**config.mk**
```make
export PLATFORM = asap7
export DESIGN_NAME = cmd_writer
export DESIGN_NICKNAME = d
export VERILOG_FILES = /design/src/rtl/cmd_pkg.sv /design/src/rtl/cmd_pack.sv /design/src/rtl/cmd_writer.sv
export SDC_FILE = /design/constraint.sdc
export NUM_CORES = 1
export LEC_CHECK = 0
export BUFFER_PORTS_ARGS = -buffer_cell BUFx2_ASAP7_75t_R
export CELL_PAD_IN_SITES_DETAIL_PLACEMENT = 1
export CELL_PAD_IN_SITES_GLOBAL_PLACEMENT = 1
export CORE_MARGIN = 1
export CORE_UTILIZATION = 40
export CORNER = BC
export DETAILED_ROUTE_END_ITERATION = 10
export PLACE_DENSITY_LB_ADDON = 0.15
export SYNTH_ARGS = -nofsm -noshare
export SYNTH_HDL_FRONTEND = slang
export SYNTH_SLANG_ARGS = --single-unit
```
**constraint.sdc**
```tcl
# times in ps, capacitances in fF
create_clock -name clk -period 470 [get_ports clk]
set_clock_uncertainty 5 [all_clocks]
set_input_delay 47 -clock clk [delete_from_list [all_inputs] [get_ports clk]]
set_output_delay 47 -clock clk [all_outputs]
set_load 1 [all_outputs]
```
**src/rtl/cmd_pkg.sv**
```systemverilog
// Shared definitions for the compressed command format: op codes, word count,
// field bit positions (also used by csb) and the descriptor shadow type.
package cmd_pkg;

  localparam int unsigned CMD_WORDS = 6;
  localparam int unsigned MAX_CMDS  = 127;

  localparam logic [2:0] OP_IDLE    = 3'd0;
  localparam logic [2:0] OP_CONV1   = 3'd1;
  localparam logic [2:0] OP_CONV2   = 3'd2;
  localparam logic [2:0] OP_CONV3   = 3'd3;
  localparam logic [2:0] OP_MAXPOOL = 3'd4;
  localparam logic [2:0] OP_AVEPOOL = 3'd5;

  // Field positions inside w0..w2
  localparam int unsigned W0_OP_TYPE_LSB = 0;
  localparam int unsigned W0_PAD_BIT     = 4;
  localparam int unsigned W0_STRIDE_LSB  = 8;
  localparam int unsigned W0_OP_NUM_LSB  = 12;
  localparam int unsigned W1_I_CH_LSB    = 0;
  localparam int unsigned W1_O_CH_LSB    = 16;
  localparam int unsigned W2_I_SIDE_LSB  = 0;
  localparam int unsigned W2_O_SIDE_LSB  = 8;
  localparam int unsigned W2_SURF_LSB    = 16;

  typedef struct packed {
    logic [2:0]  op_type;
    logic        padding;
    logic [3:0]  stride;
    logic [19:0] op_num;
    logic [15:0] i_channel_size;
    logic [15:0] o_channel_size;
    logic [7:0]  i_side_size;
    logic [7:0]  o_side_size;
    logic [15:0] o_surf_size;
    logic [31:0] weight_start_addr;
    logic [31:0] data_start_addr;
    logic [31:0] result_addr;
  } desc_t;

  typedef enum logic [1:0] {StIdle, StEmit, StDone, StArmed} state_e;

  function automatic logic op_is_valid(input logic [2:0] op);
    return (op >= OP_CONV1) && (op <= OP_AVEPOOL);
  endfunction

endpackage

```
**src/rtl/cmd_pack.sv**
```systemverilog
// Combinational formatter: selects one 32-bit word of the packed command
// from the captured descriptor.
module cmd_pack
  import cmd_pkg::*;
(
  input  desc_t       desc,
  input  logic [2:0]  word_idx,
  output logic [31:0] word
);

  always_comb begin
    word = '0;
    case (word_idx)
      3'd0: begin
        word[W0_OP_TYPE_LSB +: 3] = desc.op_type;
        word[W0_PAD_BIT]          = desc.padding;
        word[W0_STRIDE_LSB +: 4]  = desc.stride;
        word[W0_OP_NUM_LSB +: 20] = desc.op_num;
      end
      3'd1: begin
        word[W1_I_CH_LSB +: 16] = desc.i_channel_size;
        word[W1_O_CH_LSB +: 16] = desc.o_channel_size;
      end
      3'd2: begin
        word[W2_I_SIDE_LSB +: 8] = desc.i_side_size;
        word[W2_O_SIDE_LSB +: 8] = desc.o_side_size;
        word[W2_SURF_LSB +: 16]  = desc.o_surf_size;
      end
      3'd3:    word = desc.weight_start_addr;
      3'd4:    word = desc.data_start_addr;
      3'd5:    word = desc.result_addr;
      default: word = '0;
    endcase
  end

endmodule

```
**src/rtl/cmd_writer.sv**
```systemverilog
// Host-side command encoder: accepts layer descriptors, writes 6-word commands
// into csb's command FIFO, and starts csb with op_en once the batch closes.
module cmd_writer
  import cmd_pkg::*;
(
  input  logic        clk,
  input  logic        rst,
  input  logic        desc_valid,
  output logic        desc_ready,
  input  logic        desc_last,
  input  logic [2:0]  op_type,
  input  logic        padding,
  input  logic [3:0]  stride,
  input  logic [19:0] op_num,
  input  logic [15:0] i_channel_size,
  input  logic [15:0] o_channel_size,
  input  logic [7:0]  i_side_size,
  input  logic [7:0]  o_side_size,
  input  logic [15:0] o_surf_size,
  input  logic [31:0] weight_start_addr,
  input  logic [31:0] data_start_addr,
  input  logic [31:0] result_addr,
  input  logic        batch_clr,
  input  logic        cmd_fifo_full,
  output logic        cmd_fifo_wr_en,
  output logic [31:0] cmd_fifo_din,
  output logic [6:0]  cmd_size,
  output logic        op_en,
  output logic        busy,
  output logic        err
);

  state_e      state_q, state_d;
  desc_t       desc_q, desc_d, desc_in;
  logic        last_q, last_d;
  logic [2:0]  word_idx_q, word_idx_d;
  logic [6:0]  cmd_size_q, cmd_size_d;
  logic        err_q, err_d;
  logic        at_limit;
  logic [31:0] packed_word;

  assign desc_in = '{op_type: op_type, padding: padding, stride: stride, op_num: op_num,
                     i_channel_size: i_channel_size, o_channel_size: o_channel_size,
                     i_side_size: i_side_size, o_side_size: o_side_size,
                     o_surf_size: o_surf_size, weight_start_addr: weight_start_addr,
                     data_start_addr: data_start_addr, result_addr: result_addr};

  assign at_limit = (cmd_size_q == 7'(MAX_CMDS - 1));

  always_ff @(posedge clk or posedge rst) begin
    if (rst) begin
      state_q    <= StIdle;
      desc_q     <= '0;
      last_q     <= 1'b0;
      word_idx_q <= '0;
      cmd_size_q <= '0;
      err_q      <= 1'b0;
    end else begin
      state_q    <= state_d;
      desc_q     <= desc_d;
      last_q     <= last_d;
      word_idx_q <= word_idx_d;
      cmd_size_q <= cmd_size_d;
      err_q      <= err_d;
    end
  end

  always_comb begin
    state_d    = state_q;
    desc_d     = desc_q;
    last_d     = last_q;
    word_idx_d = word_idx_q;
    cmd_size_d = cmd_size_q;
    err_d      = err_q;
    case (state_q)
      StIdle: begin
        if (desc_valid) begin
          desc_d     = desc_in;
          last_d     = desc_last;
          word_idx_d = '0;
          if (op_is_valid(op_type)) begin
            state_d = StEmit;
          end else begin
            // Invalid op: swallowed without writing, only flagged
            err_d   = 1'b1;
            state_d = desc_last ? StDone : StIdle;
          end
        end
      end
      StEmit: begin
        if (!cmd_fifo_full) begin
          if (word_idx_q == 3'(CMD_WORDS - 1)) begin
            cmd_size_d = cmd_size_q + 7'd1;
            state_d    = (last_q || at_limit) ? StDone : StIdle;
            if (at_limit && !last_q) err_d = 1'b1;
          end else begin
            word_idx_d = word_idx_q + 3'd1;
          end
        end
      end
      StDone: state_d = StArmed;
      StArmed: begin
        if (batch_clr) begin
          cmd_size_d = '0;
          err_d      = 1'b0;
          state_d    = StIdle;
        end
      end
      default: state_d = StIdle;
    endcase
  end

  cmd_pack u_cmd_pack (
    .desc     (desc_q),
    .word_idx (word_idx_q),
    .word     (packed_word)
  );

  always_comb begin
    desc_ready     = (state_q == StIdle);
    cmd_fifo_wr_en = (state_q == StEmit) && !cmd_fifo_full;
    cmd_fifo_din   = (state_q == StEmit) ? packed_word : '0;
    op_en          = (state_q == StDone);
    busy           = (state_q != StIdle);
  end

  assign cmd_size = cmd_size_q;
  assign err      = err_q;

endmodule

```
==> results of run 1 <==
==> power by group <==
group | switching, W | internal [W]
clock | 0.000245 | 0.000383
sequential | 0.000296 | 0.00111
combinational | 0.000794 | 0.00101
total | 0.00133 | 0.00251
==> cell type report <==
type | instances | area [um^2] | area share [%]
clock buffer | 44 | 7.06 | 3.38
inverter | 20 | 0.991 | 0.475
sequential | 202 | 76.6 | 36.7
tie | 202 | 8.84 | 4.23
multi-input combinational | 615 | 63.7 | 30.5
timing repair buffer | 638 | 47.5 | 22.7
tap | 140 | 4.08 | 1.96
clock inverter | 1 | 0.0729 | 0.0349
==> registers in the layout (all words and copies together) (netlist names) <==
register / flops
desc_q: 188
cmd_size: 7
word_idx_q: 3
state_q: 2
err: 1
last_q: 1
==> worst min-delay path: cells and delay by family <==
kind,cells,cell delay [ps]
AOI/OAI and AO/OA,2,32
buffers and inverters,1,14
==> synth_stat cells (all sizes together) <==
cell / number
AOI211: 2
NOR3: 1
AND5: 1
AND3: 16
OR5: 2
OA222: 3
INV: 20
OA21: 196
OAI21: 1
OAI22: 60
NOR2: 15
AO32: 3
OR3: 34
DFFASRHQN: 202
AO31: 4
AOI21: 4
NAND2: 196
AO21: 14
OR2: 1
BUF: 72
OR4: 6
OA211: 2
AND2: 28
TIEHI: 1
OA22: 25
AOI221: 1
==> per-layer routing <==
layer | wire length [um] | vias to the layer above | part of all wire (%) | GRT usage, %
M1 | - | 4536 | - | -
M2 | 1630 | 7024 | 37 | 25.9
M3 | 2210 | 729 | 50 | 22.9
M4 | 379 | 175 | 8.6 | 2.99
M5 | 190 | 0 | 4.3 | 3.43
M6 | 0 | 0 | 0 | 0
M7 | 0 | - | 0 | 0
==> how the worst max path moves through the flow <==
| stage | start | end | slack [ps] | cells past startpoint |
|---|---|---|---|---|
| after floorplan | rst | cmd_size[0] | 36 | 1 |
| after global placement | word_idx_q[0] | cmd_fifo_din[7] | 148 | 6 |
| after detailed placement | word_idx_q[0] | cmd_fifo_din[7] | 148 | 6 |
| after CTS | word_idx_q[0] | cmd_fifo_din[7] | 70 | 6 |
| after global routing | word_idx_q[0] | cmd_fifo_din[12] | 55 | 7 |
| final | word_idx_q[0] | cmd_fifo_din[12] | 72 | 7 |
==> what timing repair did <==
action | 4_1_cts | 5_1_grt
hold buffers | 298 | 84
endpoints found under the hold margin | 235 | 73
setup buffers | 0 | 0
==> kinds of logic after synthesis <==
kind of cell	Yosys count	synth area share, %
compound gates	315	24.9
simple gates	300	18.2
flops	202	51.8
buf+inv	92	5.17
other cells	1	0.0296
==> layout by cell type, fill, tap and decap left out, types with 5 or more instances in the layout <==
cell         netlist  final
INVx1             17     16
TIEHIx1            1    202
NAND2x1          194    194
AO21x1            14     14
AND3x2             5      5
BUFx2             31    626
BUFx6f             7      6
NOR2x1            15     15
OA21x2           196    196
OR3x1             30     30
BUFx8              0     29
DFFASRHQNx1      202    202
AND2x2            28     28
OA22x2            25     25
BUFx3             24     12
AND3x1            11     11
OAI22x1           60     60
INVx3              3      5
BUFx12             0      5
==> metrics by stage <==
step / cells / hold slack (ps) / utilization [%]
final: 1862 / 5.57 / 57.6
after global routing: 1862 / 0.957 / 57.6
after CTS: 1778 / -17.3 / 55.9
after detailed placement: 1435 / 42.6 / 48.0
after global placement: 1435 / 42.4 / 48.0
after floorplan: 1111 / 40.8 / -
==> results.sh, run 1 <==
export IMPL_outcome="complete, no violations"
export IMPL_cts_max_level=1
export IMPL_max_cap_viol_count=0
export IMPL_ir_drop_mv=5.48
export IMPL_startpoint_type="flip-flop"
export IMPL_wire_per_inst_um=2.37
export IMPL_min_path_type="in2reg"
export IMPL_antennaDiodeCount=0
export IMPL_crit_type="reg2out"
export IMPL_r2r_slack_ps=159
export IMPL_crit_top_cell="NOR2x1"
export IMPL_cp_data_arrival_time_ps=346
export IMPL_fin_crit_ps=398
export IMPL_fill_cells=2652
export IMPL_drtIter0Drc=327
export IMPL_timing_final_ws_setup_ps=71.8
export IMPL_grt_pass1_wl_mm=6.53
export IMPL_grt_pass1_vias=11700
export IMPL_clock_latency_ps=71
export IMPL_power_density_nw_per_um2=18400
export IMPL_io_pins=238
export IMPL_fin_nets=1898
export IMPL_vias=12500
export IMPL_dr_pass1_iters=4
export IMPL_cts_resized_gates=0
export IMPL_place_area_um2=174
export IMPL_areaGrowthSynthToFinish_pct=41.1
export IMPL_whs_endpoint="word_idx_q[2]"
export IMPL_max_stage_delay_ps=73
export IMPL_clk_pin_slew_ps=12
export IMPL_cts_sinks=202
export IMPL_rows=70
export IMPL_ant_nets=0
export IMPL_worstPathBufferInverterCount=2
export IMPL_relSlewSlack_pct=49.3
export IMPL_setup_viol=0
export IMPL_final_layout_size_suffix_gt1_share_pct=55.7
export IMPL_avgSynthCellArea_um2=0.163
export IMPL_dp_hpwl_mm=2.65
export IMPL_synth_area_um2=148
export IMPL_synth_seq_cells=202
export IMPL_crit_family="simple AND/OR/NAND/NOR gates"
export IMPL_routed_wirelength_mm=4.41
export IMPL_die_h_um=21.2
export IMPL_drcViolationCount=0
export IMPL_critPathRequiredTime_ps=418
export IMPL_die_area_um2=451
export IMPL_cts_made_buffers=25
export IMPL_r2r_end="desc_q[112]"
export IMPL_gp_congestion=0.558
export IMPL_fin_crit_sh_pct=84.7
export IMPL_cp_cell_sequence="NOR2x1 > NAND2x1 > BUFx6f > OA22x2 > AND3x1 > NOR2x1 > BUFx2"
export IMPL_synth_distinct_cells=36
export IMPL_p_leak_nw=107
export IMPL_worst_slew_pin_slew_ps=162
export IMPL_numPortBuffers=237
export IMPL_core_region_area_um2=362
export IMPL_cp_end_kind="output pin"
export IMPL_synth_top_area_cell="DFFASRHQNx1"
export IMPL_r2r_start="state_q[0]"
export IMPL_cts_tree="done"
export IMPL_holdPathStages=3
export IMPL_grt_util_all_layers_pct=11.3
export IMPL_netlist_top_cells_area="DFFASRHQNx1 (52%), OA21x2 (14%), NAND2x1 (11%)"
export IMPL_cts_path_max_buffers=3
export IMPL_crit_slowest_cell="DFFASRHQNx1"
export IMPL_place_ws_ps=148
export IMPL_die_w_um=21.2
export IMPL_via_per_inst=6.69
export IMPL_synthCells=910
export IMPL_grt_start_max_net_pins=76
export IMPL_power_total_w=0.00384
export IMPL_grt_ovfl_total=0
export IMPL_reg2regPathDepth=5
export IMPL_critPathMaxFanout=23
export IMPL_worst_hold_startpoint="cmd_fifo_full"
export IMPL_seq_area_frac_synth_pct=51.8
export IMPL_grt_setup_unrepaired="false"
export IMPL_start_util_pct=40.8
export IMPL_hold_viol=0
export IMPL_yosys_area_top_type_share_pct=51.8
export IMPL_finalSetupTns_ps=0
export IMPL_yosys_warnings=1
export IMPL_fmax_ghz=2.51
export IMPL_root_buffer="BUFx4"
export IMPL_slew_viol_final=0
export IMPL_final_area_um2=209
(Power assumes the default switching activity.)
==> inputs of run 2 (changes only) <==
==> constraint.sdc (replaced) <==
# times in ps, capacitances in fF
create_clock -name clk -period 400 [get_ports clk]
set_clock_uncertainty 5 [all_clocks]
set_input_delay 40 -clock clk [delete_from_list [all_inputs] [get_ports clk]]
set_output_delay 40 -clock clk [all_outputs]
set_load 1 [all_outputs]
==> run 2 against run 1 <==
Core utilization rose by 3.8 points. Die area did not move. Power is 29% higher. Sequential power rose by 18%. Sequential cell count unchanged. Worst hold slack got worse by 0.61 ps. Cell area increased by 6.7%.
==> results.sh, run 2 (synthesis gave the netlist of run 1 again) <==
export IMPL_r2r_end="desc_q[147]"
export IMPL_wire_per_inst_um=2.30
export IMPL_r2r_slack_ps=88
export IMPL_dp_hpwl_mm=2.59
export IMPL_startpoint_type="flip-flop"
export IMPL_ant_nets=0
export IMPL_relSlewSlack_pct=25.3
export IMPL_grt_pass1_wl_mm=6.42
export IMPL_outcome="complete, no violations"
export IMPL_cts_path_max_buffers=3
export IMPL_dr_pass1_iters=4
export IMPL_drtIter0Drc=243
export IMPL_fmax_ghz=2.65
export IMPL_rows=70
export IMPL_hold_viol=0
export IMPL_ir_drop_mv=5.09
export IMPL_start_util_pct=40.8
export IMPL_grt_start_max_net_pins=78
export IMPL_clk_pin_slew_ps=12
export IMPL_finalSetupTns_ps=0
export IMPL_cp_data_arrival_time_ps=333
export IMPL_root_buffer="BUFx4"
export IMPL_final_cell_mix="BUFx2 (817), DFFASRHQNx1 (202), TIEHIx1 (202)"
export IMPL_worst_slew_pin_slew_ps=239
export IMPL_max_cap_viol_count=0
export IMPL_final_area_um2=223
export IMPL_critPathMaxFanout=29
export IMPL_final_layout_size_suffix_gt1_share_pct=60.1
export IMPL_power_density_nw_per_um2=22200
export IMPL_grt_setup_unrepaired="false"
export IMPL_multi_input_area_um2=63.7
export IMPL_grt_ovfl_total=0
export IMPL_die_w_um=21.2
export IMPL_critPathRequiredTime_ps=355
export IMPL_place_area_um2=174
export IMPL_cts_made_buffers=26
export IMPL_cp_end_kind="output pin"
export IMPL_fill_cells=2845
export IMPL_drcViolationCount=0
export IMPL_routedLengthm2_mm=1.66
export IMPL_wl_m3_mm=2.43
export IMPL_crit_type="reg2out"
export IMPL_route_m4_wl_um=436
export IMPL_grt_pass1_vias=11700
export IMPL_largest_reg_flops=188
export IMPL_numPortBuffers=237
export IMPL_gp_congestion=0.551
export IMPL_holdPathStages=4
export IMPL_die_area_um2=451
export IMPL_areaGrowthSynthToFinish_pct=50.5
export IMPL_fin_nets=2086
export IMPL_cts_max_level=1
export IMPL_clock_latency_ps=73
export IMPL_fin_crit_ps=378
export IMPL_routed_wirelength_mm=4.72
export IMPL_via_per_inst=6.56
export IMPL_worst_hold_startpoint="desc_valid"
export IMPL_r2r_start="state_q[0]"
export IMPL_grt_util_all_layers_pct=11.1
export IMPL_regMostFlops="desc_q"
export IMPL_core_region_area_um2=362
export IMPL_p_leak_nw=117
export IMPL_die_h_um=21.2
export IMPL_hold_slack_ps=4.96
export IMPL_ff_latch_area_um2=76.6
export IMPL_cts_sinks=202
export IMPL_slew_viol_final=0
export IMPL_setup_viol=0
export IMPL_io_pins=238
export IMPL_reg2regPathDepth=6
export IMPL_antennaDiodeCount=0
export IMPL_vias=13500
export IMPL_whs_endpoint="state_q[0]"
export IMPL_layout_commonest_cell="BUFx2"
export IMPL_min_path_type="in2reg"
export IMPL_fin_crit_sh_pct=94.4
export IMPL_postCtsSetupBuffers=0
export IMPL_cts_tree="done"
run 2: cell types whose count changed in the layout (fill, tap and decap cells not counted):
| cell | previous run | this run |
|---|---|---|
| BUFx12 | 5 | 4 |
| BUFx2 | 626 | 817 |
| BUFx3 | 12 | 10 |
| BUFx6f | 6 | 7 |
| BUFx8 | 29 | 30 |
| INVx3 | 5 | 3 |
| INVx4 | 0 | 1 |
| INVx5 | 0 | 1 |
| OR3x2 | 1 | 0 |
| OR3x4 | 3 | 4 |
run 2: area by class of cell:
cell class	count	share of cell area [%]
Multi-Input combinational cell	615	28.6
Inverter	20	0.452
Sequential cell	202	34.4
Clock inverter	1	0.0458
Clock buffer	47	3.24
Tap cell	140	1.83
Tie cell	202	3.97
Timing Repair Buffer	825	27.5
run 2: worst max-delay path, cell delays in order, from the launching register on:
cell,delay (ps)
DFFASRHQNx1,71
INVx1,36
OR3x4,65
OA22x2,29
OA211x2,28
NOR2x1,10
BUFx2,18
run 2: timing repair:
item / CTS / global route
hold buffers: 297 / 273
hold endpoints to repair: 214 / 115
gates resized for setup: 0 / 1
setup endpoints to repair: 0 / 6
run 2: stage by stage:
stage / instances / utilization, % / setup WS (ps) / total power (W)
detailed placement: 1434 / 48.0 / 80.0 / 0.00367
finish: 2052 / 61.5 / 22.3 / 0.00494
global placement: 1434 / 48.0 / 84.4 / 0.00366
floorplan: 1111 / - / 169 / 0.00334
global route: 2052 / 61.5 / 8.11 / 0.00509
CTS: 1779 / 56.0 / 2.14 / 0.00466
run 2: power by group:
part	switching, W	internal, W
combinational	0.00105	0.00149
sequential	0.000347	0.00131
clock	0.000290	0.000456
run 2: metal layers:
layer | share of wire [%] | track usage (%) | vias to the layer above
M5 | 4.2 | 3.32 | 0
M2 | 35 | 26.4 | 7497
M3 | 51 | 22.0 | 850
M1 | - | - | 4914
M7 | 0 | 0 | -
M4 | 9.2 | 2.97 | 190
M6 | 0 | 0 | 0
run 2: how the worst max path moves through the flow:
stage             startpoint                to  depth (start not counted)
4_1_cts        word_idx_q[0]   cmd_fifo_din[7]                          6
6_report       word_idx_q[0]   cmd_fifo_din[7]                          6
3_3_place_gp   word_idx_q[0]   cmd_fifo_din[7]                          6
2_1_floorplan            rst       cmd_size[0]                          1
3_5_place_dp   word_idx_q[0]   cmd_fifo_din[7]                          6
5_1_grt        word_idx_q[0]  cmd_fifo_din[21]                          7
==> inputs of run 3 (changes only) <==
--- a/config.mk
+++ b/config.mk
@@ -11,8 +11,11 @@
 export CORE_MARGIN = 1
 export CORE_UTILIZATION = 40
 export CORNER = BC
+export CTS_BUF_LIST = BUFx8_ASAP7_75t_R
+export CTS_CLUSTER_SIZE = 8
 export DETAILED_ROUTE_END_ITERATION = 10
 export PLACE_DENSITY_LB_ADDON = 0.15
+export SLEW_MARGIN = 0
 export SYNTH_ARGS = -nofsm -noshare
 export SYNTH_HDL_FRONTEND = slang
 export SYNTH_SLANG_ARGS = --single-unit
==> run 3 against run 2 <==
Final cell count shrank 10%. Sequential cell count did not move. Worst hold slack worse by 3.4 ps. First-iteration DRC count up 17%. Sequential power hardly changed. Critical endpoint unchanged.
==> results.sh, run 3 (synthesis gave the netlist of run 1 again) <==
export IMPL_final_util_pct=57.0
export IMPL_final_cell_mix="BUFx2 (616), DFFASRHQNx1 (202), TIEHIx1 (202)"
export IMPL_rows=70
export IMPL_cts_tree="done"
export IMPL_grt_util_all_layers_pct=10.9
export IMPL_fmax_ghz=2.60
export IMPL_cts_sinks=202
export IMPL_place_inst=1434
export IMPL_drcViolationCount=0
export IMPL_fin_crit_ps=385
export IMPL_r2r_slack_ps=101
export IMPL_fin_nets=1898
export IMPL_start_util_pct=40.8
export IMPL_r2r_start="state_q[0]"
export IMPL_ant_nets=0
export IMPL_ir_drop_mv=4.90
export IMPL_via_per_inst=6.70
export IMPL_drtIter0Drc=284
export IMPL_p_leak_nw=105
export IMPL_die_w_um=21.2
export IMPL_dr_pass1_iters=4
export IMPL_setup_viol=0
export IMPL_grt_ovfl_total=0
export IMPL_grt_pass1_wl_mm=6.33
export IMPL_routedLengthm2_mm=1.59
export IMPL_root_buffer="BUFx8"
export IMPL_crit_path_start="word_idx_q[0]"
export IMPL_cts_made_buffers=29
export IMPL_vias=12400
export IMPL_r2r_end="desc_q[35]"
export IMPL_gp_congestion=0.551
export IMPL_startpoint_type="flip-flop"
export IMPL_io_pins=238
export IMPL_cp_data_arrival_time_ps=340
export IMPL_clk_pin_slew_ps=10
export IMPL_cts_max_level=1
export IMPL_reg2regPathDepth=5
export IMPL_max_cap_viol_count=0
export IMPL_largest_reg_flops=188
export IMPL_power_density_nw_per_um2=21100
export IMPL_layout_commonest_cell="BUFx2"
export IMPL_wl_m3_mm=2.12
export IMPL_cts_path_max_buffers=3
export IMPL_wire_per_inst_um=2.31
export IMPL_antennaDiodeCount=0
export IMPL_regMostFlops="desc_q"
export IMPL_dp_hpwl_mm=2.59
export IMPL_areaGrowthSynthToFinish_pct=39.7
export IMPL_crit_type="reg2out"
export IMPL_finalSetupTns_ps=0
export IMPL_hold_viol=0
export IMPL_clock_latency_ps=64
export IMPL_worst_slew_pin_slew_ps=239
export IMPL_grt_setup_unrepaired="false"
export IMPL_core_region_area_um2=362
export IMPL_outcome="complete, no violations"
export IMPL_min_path_type="in2async"
export IMPL_relSlewSlack_pct=25.4
export IMPL_numPortBuffers=237
export IMPL_grt_start_max_net_pins=78
export IMPL_die_h_um=21.2
export IMPL_critPathRequiredTime_ps=355
export IMPL_grt_pass1_vias=11700
export IMPL_routed_wirelength_mm=4.25
export IMPL_endpoint="cmd_fifo_din[7]"
export IMPL_cp_end_kind="output pin"
export IMPL_final_layout_size_suffix_gt1_share_pct=55.3
export IMPL_slew_viol_final=0
export IMPL_critPathMaxFanout=29
export IMPL_top_layer="M5"
export IMPL_route_m4_wl_um=362
export IMPL_fin_crit_sh_pct=96.2
export IMPL_finalNonFillerCells=1844
export IMPL_die_area_um2=451
export IMPL_postCtsSetupBuffers=0
==> run 3: cell count changes in the layout (fill, tap and decap cells not counted) <==
cell,delta
BUFx4,-3
INVx3,+1
OR3x4,-1
OR3x2,+1
BUFx12,-4
BUFx2,-201
BUFx8,-1
==> run 3: how the worst min path moves through the flow <==
stage	startpoint	endpoint	cells after the start
after floorplan	desc_last	last_q	1
after global placement	desc_q[126]	desc_q[126]	2
after detailed placement	desc_q[126]	desc_q[126]	2
after CTS	o_channel_size[13]	desc_q[141]	2
after global routing	op_type[1]	desc_q[186]	3
final	rst	desc_q[182]	3
==> run 3: report_power, final <==
part / total, W / switching (W) / internal, W
clock: 0.000600 / 0.000271 / 0.000329
sequential: 0.00165 / 0.000339 / 0.00131
combinational: 0.00211 / 0.000925 / 0.00119
==> run 3: what timing repair did <==
action / CTS / global route
endpoints found under the setup margin: 0 / 0
hold endpoints to repair: 200 / 51
resized for setup: 0 / 0
hold buffers: 295 / 84
==> run 3: critical path, stage by stage, from the launching register on <==
cell and delay, ps:
DFFASRHQNx1 70, INVx1 36, OR3x2 76, OA22x2 35
OA211x2 28, NOR2x1 9, BUFx2 18
==> run 3: metal layers <==
layer  vias up  global-route usage (%)
M5           0                    3.04
M4         173                    3.15
M6           0                       0
M3         708                    21.8
M1        4518                       -
M2        6953                    25.6
M7           -                       0
==> run 3: layout make-up <==
type | instances | area, um^2
tap | 140 | 4.08
tie | 202 | 8.84
clock buffer | 29 | 5.07
fill | 2653 | 156
inverter | 20 | 1.01
timing repair buffer | 634 | 47.2
clock inverter | 2 | 0.175
sequential | 202 | 76.6
multi-input combinational | 615 | 63.7
==> run 3: stage by stage <==
stage	setup WS [ps]	power [W]	hold WS [ps]	cell area [um^2]
finish	15.3	0.00436	1.53	207
global route	3.56	0.00451	1.23	207
detailed placement	80.0	0.00367	42.7	174
CTS	11.0	0.00434	-15.3	201
floorplan	169	0.00334	39.9	157
global placement	84.4	0.00366	42.6	174
